**src/rtl/pc_fetch_pkg.sv**
```systemverilog
// pc_fetch_pkg -- shared definitions for the instruction fetch controller.
//
// Contents:
//   PC_ADDR_W / PC_INSTR_W : default address and instruction widths.
//   fetch_state_t          : FSM state encoding. ST_ERR is only present
//                            when FETCH_TIMEOUT_EN is defined.
//   fetch_req_active()     : true in states that drive a memory request.
package pc_fetch_pkg;

  localparam int PC_ADDR_W  = 8;
  localparam int PC_INSTR_W = 16;

  typedef enum logic [2:0] {
    ST_IDLE  = 3'd0,
    ST_REQ   = 3'd1,
    ST_VALID = 3'd2,
    ST_INC   = 3'd3
`ifdef FETCH_TIMEOUT_EN
    ,
    ST_ERR   = 3'd4
`endif
  } fetch_state_t;

  function automatic logic fetch_req_active(input fetch_state_t st);
    return (st == ST_REQ);
  endfunction

endpackage

```
**src/rtl/fetch_timer.sv**
```systemverilog
// fetch_timer -- counts cycles a fetch spends waiting for acknowledge.
//
// Ports:
//   i_clk      : clock, rising edge.
//   i_reset_n  : asynchronous active-low reset, clears the count.
//   i_load     : restart the count at zero (asserted while idle).
//   i_count    : advance the count (asserted while requesting).
//   o_expire   : high during the TIMEOUT_CYCLES-th counted cycle.
//
// Only instantiated when FETCH_TIMEOUT_EN is defined.
module fetch_timer #(
  parameter int TIMEOUT_CYCLES = 15
) (
  input  logic i_clk,
  input  logic i_reset_n,
  input  logic i_load,
  input  logic i_count,
  output logic o_expire
);

  // The count runs 0 .. TIMEOUT_CYCLES-1, one value per waiting cycle.
  localparam int CNT_W = (TIMEOUT_CYCLES > 1) ? $clog2(TIMEOUT_CYCLES) : 1;
  localparam logic [CNT_W-1:0] CNT_LAST = CNT_W'(TIMEOUT_CYCLES - 1);

  logic [CNT_W-1:0] cnt;

  always_ff @(posedge i_clk or negedge i_reset_n) begin
    if (!i_reset_n) begin
      cnt <= '0;
    end else if (i_load) begin
      cnt <= '0;
    end else if (i_count && !o_expire) begin
      cnt <= cnt + 1'b1;
    end
  end

  assign o_expire = i_count && (cnt == CNT_LAST);

endmodule

```
**src/rtl/pc_fetch_ctrl.sv**
```systemverilog
// pc_fetch_ctrl -- instruction fetch sequencer between the PC register,
// instruction memory and the decoder.
//
// One fetch walks IDLE -> REQ -> VALID -> INC -> IDLE: latch the PC, request
// memory until acknowledged, hold the instruction until the decoder takes
// it, then pulse o_incPc so the PC register advances on its falling edge.
//
// Ports:
//   i_clk, i_reset_n        : clock and asynchronous active-low reset.
//   i_pc                    : current PC value.
//   o_memAddr, o_memReq     : memory read address and request.
//   i_memAck, i_memData     : acknowledge with same-cycle read data.
//   o_instr, o_instrValid   : fetched instruction to the decoder.
//   i_instrReady            : decoder accepts o_instr.
//   o_incPc                 : one-cycle PC increment strobe.
//   i_halt                  : blocks new fetches (sampled in IDLE only).
//   o_fetchErr              : sticky acknowledge-timeout flag.
//
// Build option: FETCH_TIMEOUT_EN enables the acknowledge timeout and the ERR
// state; without it REQ waits indefinitely and o_fetchErr is held at 0.
module pc_fetch_ctrl
  import pc_fetch_pkg::*;
#(
  parameter int ADDR_W         = PC_ADDR_W,
  parameter int INSTR_W        = PC_INSTR_W,
  parameter int TIMEOUT_CYCLES = 15
) (
  input  logic               i_clk,
  input  logic               i_reset_n,
  input  logic [ADDR_W-1:0]  i_pc,
  output logic [ADDR_W-1:0]  o_memAddr,
  output logic               o_memReq,
  input  logic               i_memAck,
  input  logic [INSTR_W-1:0] i_memData,
  output logic [INSTR_W-1:0] o_instr,
  output logic               o_instrValid,
  input  logic               i_instrReady,
  output logic               o_incPc,
  input  logic               i_halt,
  output logic               o_fetchErr
);

  fetch_state_t state, state_nxt;
  logic         timer_expire;

`ifdef FETCH_TIMEOUT_EN
  fetch_timer #(
    .TIMEOUT_CYCLES(TIMEOUT_CYCLES)
  ) u_fetch_timer (
    .i_clk    (i_clk),
    .i_reset_n(i_reset_n),
    .i_load   (state == ST_IDLE),
    .i_count  (state == ST_REQ),
    .o_expire (timer_expire)
  );
`else
  assign timer_expire = 1'b0;
  // The parameter stays on the interface so both builds share one port map.
  logic unused_timeout_cfg;
  assign unused_timeout_cfg = (TIMEOUT_CYCLES != 0) | timer_expire;
`endif

  // State register
  always_ff @(posedge i_clk or negedge i_reset_n) begin
    if (!i_reset_n) begin
      state <= ST_IDLE;
    end else begin
      state <= state_nxt;
    end
  end

  // Next-state logic
  always_comb begin
    state_nxt = state;
    case (state)
      ST_IDLE: begin
        if (!i_halt) state_nxt = ST_REQ;
      end
      ST_REQ: begin
        // An acknowledge arriving in the expiring cycle still wins.
        if (i_memAck) begin
          state_nxt = ST_VALID;
        end
`ifdef FETCH_TIMEOUT_EN
        else if (timer_expire) begin
          state_nxt = ST_ERR;
        end
`endif
      end
      ST_VALID: begin
        if (i_instrReady) state_nxt = ST_INC;
      end
      ST_INC: begin
        state_nxt = ST_IDLE;
      end
`ifdef FETCH_TIMEOUT_EN
      ST_ERR: begin
        state_nxt = ST_ERR;
      end
`endif
      default: begin
        state_nxt = ST_IDLE;
      end
    endcase
  end

  // Output decode: all strobes are pure functions of the state
  always_comb begin
    o_memReq     = fetch_req_active(state);
    o_instrValid = (state == ST_VALID);
    o_incPc      = (state == ST_INC);
`ifdef FETCH_TIMEOUT_EN
    o_fetchErr   = (state == ST_ERR);
`else
    o_fetchErr   = 1'b0;
`endif
  end

  // Address and instruction holding registers. The address is captured only
  // when leaving IDLE, so it stays stable through REQ even if i_pc moves.
  always_ff @(posedge i_clk or negedge i_reset_n) begin
    if (!i_reset_n) begin
      o_memAddr <= '0;
      o_instr   <= '0;
    end else begin
      if (state == ST_IDLE && !i_halt) begin
        o_memAddr <= i_pc;
      end
      if (state == ST_REQ && i_memAck) begin
        o_instr <= i_memData;
      end
    end
  end

endmodule

```
**config.mk**
```make
export PLATFORM = asap7
export DESIGN_NAME = pc_fetch_ctrl
export DESIGN_NICKNAME = d
export VERILOG_FILES = /design/src/rtl/pc_fetch_pkg.sv /design/src/rtl/fetch_timer.sv /design/src/rtl/pc_fetch_ctrl.sv
export SDC_FILE = /design/constraint.sdc
export NUM_CORES = 1
export LEC_CHECK = 0
export BUFFER_PORTS_ARGS = -buffer_cell BUFx2_ASAP7_75t_R
export CELL_PAD_IN_SITES_DETAIL_PLACEMENT = 0
export CELL_PAD_IN_SITES_GLOBAL_PLACEMENT = 1
export CORE_MARGIN = 1
export CORE_UTILIZATION = 37
export CORNER = BC
export DETAILED_ROUTE_END_ITERATION = 8
export GPL_TIMING_DRIVEN = 0
export PLACE_DENSITY = 0.8
export REMOVE_ABC_BUFFERS = 1
export SYNTH_ARGS = -nofsm -noshare
export SYNTH_HDL_FRONTEND = slang
export SYNTH_SLANG_ARGS = --single-unit
export TNS_END_PERCENT = 20
```
**constraint.sdc**
```tcl
# times in ps, capacitances in fF
create_clock -name i_clk -period 240 [get_ports i_clk]
set_input_delay 12 -clock i_clk [delete_from_list [all_inputs] [get_ports i_clk]]
set_output_delay 12 -clock i_clk [all_outputs]
set_load 5 [all_outputs]
```
# Word level (Yosys, flattened, before mapping)
# Cells that the tools add are included.
totals:
  regBits: 27
  input_bits: 29
  output_inout_bits: 28
op_classes:
  reduce_logical: 5
  mux: 4
  eq_ne: 6
ops:
  columns: ["op", "n"]
  rows:
  - ["two-way mux 3 bit", 3]
  - ["one-hot mux 3 bit (3 select lines)", 1]
  - ["== test 3 x 2 -> 1 bit (second input constant)", 2]
  - ["inequality test 2 x 1 -> 1 bit (second input constant)", 2]
  - ["== test 3 x 1 -> 1 bit (second input constant)", 1]
  - ["zero test 3 bit", 1]
  - ["AND reduction 3 bit", 1]
  - ["logical AND 1 bit", 2]
  - ["inequality test 2 bit (second input constant)", 1]
  - ["zero test 1 bit", 1]

# Logic depth before layout (Yosys ltp)
# Gate-level depths: netlist of the first run.
logic_depth:
  ltp_word: 3
  mapped_depth: 5

# Worst setup path after synthesis of the first run
# Ideal clock, no wire load.
synth_timing:
  path_kind: "reg2reg"
  start: "register state[0]"
  end: "register o_instr[0]"
  path_slack_ps: 93.5
  setup_time_ps: 14.7
  path_stages_with_launch: 5
  t_arrival_ps: 131.8
  synth_period_minus_slack_ps: 146.5
  required_time_ps: 225.3
  cell_sequence: "DFFASRHQNx1 > INVx1 > BUFx3 > AND4x1 > AO21x2"
synth_between:
  elab_chain_len: 2
synth_rtl:
  columns: ["element", "line", "text"]
  rows:
  - ["start: declaration", "pc_fetch_ctrl.sv:43", "fetch_state_t state, state_nxt;"]
  - ["start signal: assignment", "pc_fetch_ctrl.sv:68", "state <= state_nxt;"]
  - ["== test 3 x 1 -> 1 bit", "pc_fetch_ctrl.sv:129", "if (state == ST_REQ && i_memAck) begin"]
  - ["logical AND 1 bit", "pc_fetch_ctrl.sv:129", null]
  - ["end signal: assignment", "pc_fetch_ctrl.sv:130", "o_instr <= i_memData;"]
  - ["end: declaration", "pc_fetch_ctrl.sv:35", "output logic [INSTR_W-1:0] o_instr,"]
# No other way between the ends.
# A chain may end at the register's enable or synchronous reset.

# Final worst setup path of the first run
layout_timing:
  start: "register state[1]"
  end: "output o_instrValid"
layout_between:
  elab_chain_len: 1
layout_rtl:
  columns: ["element", "line", "text"]
  rows:
  - ["== test 3 x 2 -> 1 bit", "pc_fetch_ctrl.sv:110", "o_instrValid = (state == ST_VALID);"]
  - ["end: declaration", "pc_fetch_ctrl.sv:36", "output logic o_instrValid,"]
# No other way between the ends.

==> results.yml, run 1 <==
sta:
  finalSetupViolCount: 0
  fin_skew_ps: 1.99
  hold_ws_ps: 4.12
  fin_tns_setup_ps: 0
  tightest_slew_ps: 154
  finalHoldViolCount: 0
  maxSlewHeadroom: 0.519
  period_minus_slack_ps: 220
  fmax_mhz: 4540
  period_share: 0.918
  drv_slew: 0
  rsz0062_at_grt: "no"
clock_tree:
  clockBufferDepth: 2
  numCtsBuffers: 3
  clkSinkCount: 26
  cts-root-buf: "BUFx2"
  h-tree-depth: 1
  cts_tree: "built"
  clk_latency_ps: 36
  cts_setup_buffers: 0
  clk_pin_slew_ps: 32
layout:
  num_antenna_cells: 0
  area_growth_pct: 46.1
  nNetsFinal: 255
  post-route-util: 0.556
  fill_cells: 270
  drive_above_1_share: 0.462
setup_path:
  cpLargestDelayFamily: "flip-flops"
  path_max_fanout: 28
  reg2reg_depth: 3
  crit_path_start_kind: "flop"
  crit_cells: 3
  crit_type: "reg2out"
  arrival_ps: 208
  cp_num_buf_inv: 2
  crit_slowest_cell: "DFFASRHQNx1"
  cp_cell_sequence: "INVx2 -> AND2x2 -> BUFx2"
  critPathRequiredTime_ps: 228
  cp-end-kind: "output port"
  cpPeakStageDelay_ps: 110
placement:
  post-dp-hpwl_um: 290
  io_buffers: 55
  place.gp.congestion: 0.505
detailed_routing:
  drtIter0Drc: 43
  drc: 0
  wl_um: 411
  num_vias: 1516
  detail_route.wl_per_cell_um: 1.49
  ant_nets: 0
  first_pass_iters: 2
  viasPerCell: 5.51
global_route:
  track_usage: 0.0649
  grt_pass1_vias: 1460
  grt_max_degree: 29
  grt-ovfl-total: 0
  grt_pass1_wl_um: 661
worst_hold_path:
  min_path_type: "in2async"
floorplanning:
  die_w_um: 8.90
  die_h_um: 8.90
  dieArea_um2: 79.2
  num_io_pins: 57
  core_area_um2: 46.3
  rows: 25
  initial_core_util: 0.380
logic_synthesis:
  yosysSeqAreaShare: 0.560
  synth_cell_types: 17
  synth_seq_cells: 26
  syn_area_per_cell_um2: 0.144
  synth_cells: 122
  synth_warnings: 1
  syn_area_um2: 17.6
outcome:
  outcome: "completed"
pwr:
  power_density_mw_per_mm2: 34600
  leakagePower_nw: 10.9
  ir_drop_mv: 5.19
  finalPower_mw: 0.890
run:
  drv_cap: 0
flip-flops by register name, summed over array words and instances, names as in the netlist:
register / flops
o_memAddr: 8
o_instr: 16
state: 2
report_power, final:
| group | switching (mW) | internal [mW] | leakage [nW] |
|---|---|---|---|
| combinational | 0.281 | 0.197 | 7.69 |
| clock | 0.0474 | 0.0359 | 0.283 |
| sequential | 0.0592 | 0.270 | 2.96 |
| total | 0.387 | 0.503 | 10.9 |
cells in the mapped netlist:
cell type    count  share of area
DFFASRHQNx1     26           0.56
INVx1           26          0.065
AND4x1          24           0.14
AO21x1          16          0.079
AO21x2          10          0.058
BUFx2            5          0.021
BUFx6f           3          0.025
AND2x2           2         0.0099
INVx2            2         0.0066
BUFx3            1         0.0050
NAND2x1          1         0.0050
NOR2x1           1         0.0050
OA211x2          1         0.0066
OR3x1            1         0.0050
OR3x2            1         0.0058
TIEHIx1          1         0.0025
TIELOx1          1         0.0025
logic make-up after synthesis:
logic type | Yosys count | share of synthesized area
flip-flops | 26 | 0.560
AO/OA/AOI/OAI | 27 | 0.144
buffers and inverters | 37 | 0.122
other | 2 | 0.00497
AND/OR/NAND/NOR | 30 | 0.170
repair_timing:
action | in CTS | in global routing
setup endpoints to repair | 0 | 1
hold endpoints to repair | 51 | 0
hold buffers | 28 | 0
gates resized for setup | 0 | 1
per-layer routing:
metal / part of all wire / vias up / wire, um / GRT usage
M1: - / 583 / - / -
M2: 0.40 / 805 / 165 / 0.141
M3: 0.44 / 108 / 182 / 0.123
M4: 0.12 / 20 / 49 / 0.0359
M5: 0.034 / 0 / 14 / 0.0177
M6: 0 / 0 / 0 / 0
M7: 0 / - / 0 / 0
worst paths after layout:
path	from	end	slack, ps
min in group i_clk	i_pc[3]	o_memAddr[3]$_DFFE_PN0P_	6
min reg2reg	o_instr[4]$_DFFE_PN0P_	o_instr[4]$_DFFE_PN0P_	48
max reg2reg	state[1]$_DFFE_PN0P_	o_instr[1]$_DFFE_PN0P_	39
max in group asynchronous	i_reset_n	state[1]$_DFFE_PN0P_	213
max	state[1]$_DFFE_PN0P_	o_instrValid	20
min	i_reset_n	o_instr[9]$_DFFE_PN0P_	4
layout make-up:
class                      count  area, um2  area share
clock buffer                   4      0.394      0.0153
multi-input combinational     57       5.53       0.215
tap                           50       1.46      0.0567
inverter                      28       1.27      0.0493
tie                           27       1.18      0.0459
sequential                    26       9.86       0.383
timing repair buffer          83       6.05       0.235
worst min-delay path, delay by kind of cell:
kind	cells	cell delay [ps]
buffers and inverters	3	58
through the flow:
stage	setup slack [ps]	std cells	cell area [um2]
final	19.6	275	25.7
after global routing	12.1	275	25.7
after CTS	1.87	275	25.7
after detailed placement	35.3	243	23.3
after global placement	39.9	243	23.3
after floorplan	61.4	138	17.8
cell usage in the layout, fill, tap and decap left out, drive strengths merged:
cell type  instances
BUF               87
INV               28
DFFASRHQN         26
TIEHI             26
AO21              26
AND4              24
AND2               2
OR3                2
NOR2               1
NAND2              1
OA211              1
TIELO              1
No activity file was read; power rests on OpenSTA's default activity.
==> run 2: changes to the inputs <==
--- a/config.mk
+++ b/config.mk
@@ -5,6 +5,7 @@
 export SDC_FILE = /design/constraint.sdc
 export NUM_CORES = 1
 export LEC_CHECK = 0
+export ABC_AREA = 1
 export BUFFER_PORTS_ARGS = -buffer_cell BUFx2_ASAP7_75t_R
 export CELL_PAD_IN_SITES_DETAIL_PLACEMENT = 0
 export CELL_PAD_IN_SITES_GLOBAL_PLACEMENT = 1
@@ -13,7 +14,7 @@
 export CORNER = BC
 export DETAILED_ROUTE_END_ITERATION = 8
 export GPL_TIMING_DRIVEN = 0
-export PLACE_DENSITY = 0.8
+export PLACE_DENSITY = 0.76
 export REMOVE_ABC_BUFFERS = 1
 export SYNTH_ARGS = -nofsm -noshare
 export SYNTH_HDL_FRONTEND = slang
==> results.yml, run 2 <==
sta:
  finalSetupViolCount: 0
  fmax_mhz: 4660
  drv_slew: 0
  fin_ws_ps: 25.4
  fin_skew_ps: 2.77
  fin_tns_setup_ps: 0
  period_share: 0.894
  hold_ws_ps: 1.00
  period_minus_slack_ps: 215
  finalHoldViolCount: 0
  rsz0062_at_grt: "no"
  maxSlewHeadroom: 0.696
  tightest_slew_ps: 97.3
clock_tree:
  clk_pin_slew_ps: 30
  h-tree-depth: 1
  clkSinkCount: 26
  cts-root-buf: "BUFx2"
  clockBufferDepth: 2
  cts_setup_buffers: 0
  clk_latency_ps: 36
  numCtsBuffers: 3
  cts_tree: "built"
worst_hold_path:
  min_path_type: "in2reg"
  min_path_cells: 4
floorplanning:
  dieArea_um2: 93.3
  core_area_um2: 57.6
  die_h_um: 9.66
  rows: 28
  initial_core_util: 0.377
  num_io_pins: 57
  die_w_um: 9.66
detailed_routing:
  route.m4.wl_um: 57
  num_vias: 1588
  dr_wl_m3_um: 196
  ant_nets: 0
  first_pass_iters: 2
  drt-m2-wl_um: 159
  detail_route.wl_per_cell_um: 1.35
  viasPerCell: 5.04
  wl_um: 426
  drc: 0
  drtIter0Drc: 20
setup_path:
  path_max_fanout: 19
  crit_type: "reg2out"
  reg2reg_depth: 4
  crit_path_start_kind: "flop"
  critPathRequiredTime_ps: 228
  cp-end-kind: "output port"
  arrival_ps: 203
layout:
  fill_cells: 327
  post-route-util: 0.523
  instances_no_fill: 315
  largest_register_ffs: 16
  layout_common_cells: "BUFx2 (94), INVx1 (35), OAI21x1 (32)"
  nNetsFinal: 290
  area_growth_pct: 38.6
  drive_above_1_share: 0.378
  mostFrequentLayoutCell: "BUFx2"
  fin_area_um2: 30.1
  top_register: "o_instr"
  num_antenna_cells: 0
  top_regs: "o_instr: 16 flops, o_memAddr: 8 flops, state: 2 flops"
logic_synthesis:
  synth_warnings: 1
  yosysMostFrequentCell: "INVx1"
  synth_seq_cells: 26
  synth_top_area_cell: "DFFASRHQNx1"
  yosys-top-cells-count: "INVx1 (35), OAI21x1 (32), DFFASRHQNx1 (26)"
  ys.flop_type: "DFFASRHQNx1"
  synth_top_area_frac: 0.454
  yosysSeqAreaShare: 0.454
  syn_area_per_cell_um2: 0.146
  synth_area_leaders: "DFFASRHQNx1 (45%), OAI21x1 (17%), NAND3x1 (13%), NAND2x1 (7.7%), INVx1 (7.1%)"
  syn_area_um2: 21.7
  synth_cells: 149
  async_reset_ff_frac: 1.00
  synth_cell_types: 19
placement:
  post-place-ws_ps: 69.1
  place_inst: 276
  dpl_cell_area_um2: 27.3
  io_buffers: 55
  place.gp.congestion: 0.502
  post-dp-hpwl_um: 294
global_route:
  track_usage: 0.0597
  grt_pass1_wl_um: 710
  grt_max_degree: 27
  grt-ovfl-total: 0
  grt_pass1_vias: 1628
pwr:
  finalPower_mw: 0.955
  ir_drop_mv: 4.44
  power_density_mw_per_mm2: 31700
  leakagePower_nw: 12.9
outcome:
  outcome: "completed"
run:
  drv_cap: 0
-- run 2: changes by cell type after synthesis, sizes merged, moves of 9 or more --
cell   before  now
AND4       24    0
AO21       26    2
INV        28   37
NAND2       1   20
NAND3       0   17
OAI21       0   32
-- run 2: worst paths after layout --
path	start	to	slack, ps
max	state[1]$_DFFE_PN0P_	o_memReq	25
min	i_memData[1]	o_instr[1]$_DFFE_PN0P_	1
max reg2reg	state[0]$_DFFE_PN0P_	o_instr[2]$_DFFE_PN0P_	71
min reg2reg	o_memAddr[7]$_DFFE_PN0P_	o_memAddr[7]$_DFFE_PN0P_	45
max in group asynchronous	i_reset_n	o_instr[9]$_DFFE_PN0P_	212
min in group asynchronous	i_reset_n	o_memAddr[3]$_DFFE_PN0P_	5
-- run 2: report_power, final --
part           total (mW)  internal, mW  switching (mW)  leakage (nW)
registers           0.309         0.269          0.0400          2.95
logic               0.582         0.183           0.399          9.78
clock network      0.0639        0.0172          0.0466         0.130
-- run 2: cells by family after synthesis --
kind of cell | share of synthesized area
other | 0.00403
DFF | 0.454
AOI/OAI and AO/OA | 0.185
and+or+nand+nor | 0.224
buffers and inverters | 0.133
-- run 2: worst max-delay path: stages, from the launching register on --
cell	delay (ps)
DFFASRHQNx1	73
INVx5	13
NOR2x2	38
BUFx2	36
-- run 2: area by class of cell --
cell class,instances,area (um2),area share
tie cells,27,1.18,0.0392
multi-input cells,75,8.88,0.295
clock buffers,3,0.219,0.00727
inverters,37,1.69,0.0562
well taps,56,1.63,0.0543
repair buffers,91,6.63,0.220
flip-flops and latches,26,9.86,0.328
-- run 2: per-layer routing --
layer  share of wire  global-route usage  vias to the layer above
M3              0.46               0.121                       74
M2              0.37               0.119                      852
M7                 0                   0                        -
M5             0.031              0.0128                        0
M1                 -                   -                      644
M4              0.13              0.0381                       18
M6                 0                   0                        0
-- run 2: repair_timing --
action                                 CTS  global route
endpoints found under the hold margin   51             0
hold buffers                            36             0
setup endpoints to repair                0             0
resized for setup                        0             0
==> run 3: changes to the inputs <==
--- a/config.mk
+++ b/config.mk
@@ -10,11 +10,11 @@
 export CELL_PAD_IN_SITES_DETAIL_PLACEMENT = 0
 export CELL_PAD_IN_SITES_GLOBAL_PLACEMENT = 1
 export CORE_MARGIN = 1
-export CORE_UTILIZATION = 37
+export CORE_UTILIZATION = 40
 export CORNER = BC
 export DETAILED_ROUTE_END_ITERATION = 8
 export GPL_TIMING_DRIVEN = 0
-export PLACE_DENSITY = 0.76
+export PLACE_DENSITY = 0.81
 export REMOVE_ABC_BUFFERS = 1
 export SYNTH_ARGS = -nofsm -noshare
 export SYNTH_HDL_FRONTEND = slang
==> results.yml, run 3 (synthesis gave the netlist of run 2 again) <==
clock_tree:
  numCtsBuffers: 3
  cts_tree: "built"
  post_cts_resized: 0
  clk_latency_ps: 37
  h-tree-depth: 1
  cts-root-buf: "BUFx2"
  clockBufferDepth: 2
  clkSinkCount: 26
  clk_pin_slew_ps: 32
global_route:
  grt_pass1_vias: 1639
  track_usage: 0.0628
  grt_max_degree: 27
  grt_pass1_wl_um: 711
  grt-ovfl-total: 0
floorplanning:
  rows: 26
  die_h_um: 9.37
  initial_core_util: 0.424
  dieArea_um2: 87.7
  die_w_um: 9.37
  num_io_pins: 57
  core_area_um2: 51.2
setup_path:
  reg2reg_depth: 4
  path_max_fanout: 19
  cp-end-kind: "output port"
  startpoint: "state[1]$_DFFE_PN0P_"
  crit_path_start_kind: "flop"
  worstReg2RegStart: "state[1]$_DFFE_PN0P_"
  r2r_setup_slack_ps: 67
  critPathRequiredTime_ps: 228
  arrival_ps: 208
  crit_type: "reg2out"
placement:
  place_inst: 272
  io_buffers: 55
  post-dp-hpwl_um: 291
  place.gp.congestion: 0.498
sta:
  fin_skew_ps: 3.03
  finalHoldViolCount: 0
  fmax_mhz: 4550
  drv_slew: 0
  maxSlewHeadroom: 0.672
  fin_tns_setup_ps: 0
  finalSetupViolCount: 0
  tightest_slew_ps: 105
  period_minus_slack_ps: 220
  period_share: 0.916
  rsz0062_at_grt: "no"
layout:
  mostFrequentLayoutCell: "BUFx2"
  layout_common_cells: "BUFx2 (101), INVx1 (35), OAI21x1 (32)"
  num_antenna_cells: 0
  drive_above_1_share: 0.397
  top_register: "o_instr"
  largest_register_ffs: 16
  instances_no_fill: 319
  top_regs: "o_instr: 16 flops, o_memAddr: 8 flops, state: 2 flops"
  area_growth_pct: 41.2
  nNetsFinal: 297
detailed_routing:
  ant_nets: 0
  drtIter0Drc: 22
  detail_route.wl_per_cell_um: 1.34
  dr_wl_m3_um: 204
  num_vias: 1615
  viasPerCell: 5.06
  route.m4.wl_um: 48
  first_pass_iters: 3
  wl_um: 427
  drt-m2-wl_um: 162
  drc: 0
pwr:
  leakagePower_nw: 13.3
  ir_drop_mv: 5.14
  power_density_mw_per_mm2: 32000
worst_hold_path:
  holdCritStartpoint: "i_memData[9]"
  min_path_type: "in2reg"
  min_path_cells: 4
outcome:
  outcome: "completed"
run:
  drv_cap: 0
==> run 3: cell type report <==
type | count | area (um2)
flip-flops and latches | 26 | 9.86
well taps | 52 | 1.52
multi-input cells | 75 | 8.88
repair buffers | 98 | 7.14
inverters | 37 | 1.69
tie cells | 27 | 1.18
clock buffers | 4 | 0.394
fillers | 286 | 20.5
==> run 3: path summary, 6_finish.rpt <==
kind,end
setup / recovery,o_memReq
hold / removal,o_instr[9]$_DFFE_PN0P_
setup reg to reg,o_instr[15]$_DFFE_PN0P_
hold reg to reg,o_memAddr[4]$_DFFE_PN0P_
max in group asynchronous,o_instr[1]$_DFFE_PN0P_
min in group asynchronous,o_memAddr[2]$_DFFE_PN0P_
==> run 3: metal layers <==
layer  part of all wire  vias to the layer above  GRT usage
M2                 0.38                      846      0.134
M3                 0.48                       90      0.124
M6                    0                        0          0
M4                 0.11                       20     0.0309
M7                    0                        -          0
M1                    -                      659          -
M5                0.030                        0     0.0176
==> run 3: repair_timing <==
item	CTS	global route
setup buffers	0	0
hold buffers	40	3
endpoints found under the hold margin	51	3
==> run 3: critical path, stage by stage (launching register included) <==
cell         delay [ps]
DFFASRHQNx1          74
INVx5                13
NOR2x2               35
BUFx2                37
==> run 3: per-stage QoR <==
step	setup slack (ps)	hold slack, ps	total power [mW]	area (um2)	utilization
2_1_floorplan	81.5	-4.90	0.748	21.6	-
3_3_place_gp	69.7	25.4	0.885	27.1	0.530
3_5_place_dp	68.7	25.1	0.888	27.1	0.530
4_1_cts	23.1	0.00338	0.984	30.4	0.595
5_1_grt	17.5	0.333	1.01	30.7	0.599
6_report	20.2	0.834	0.980	30.7	0.599
==> run 3: power by group <==
group,switching (mW),total [mW],internal (mW)
Combinational,0.400,0.585,0.185
Clock,0.0490,0.0850,0.0360
Sequential,0.0402,0.309,0.269
Total,0.490,0.980,0.490
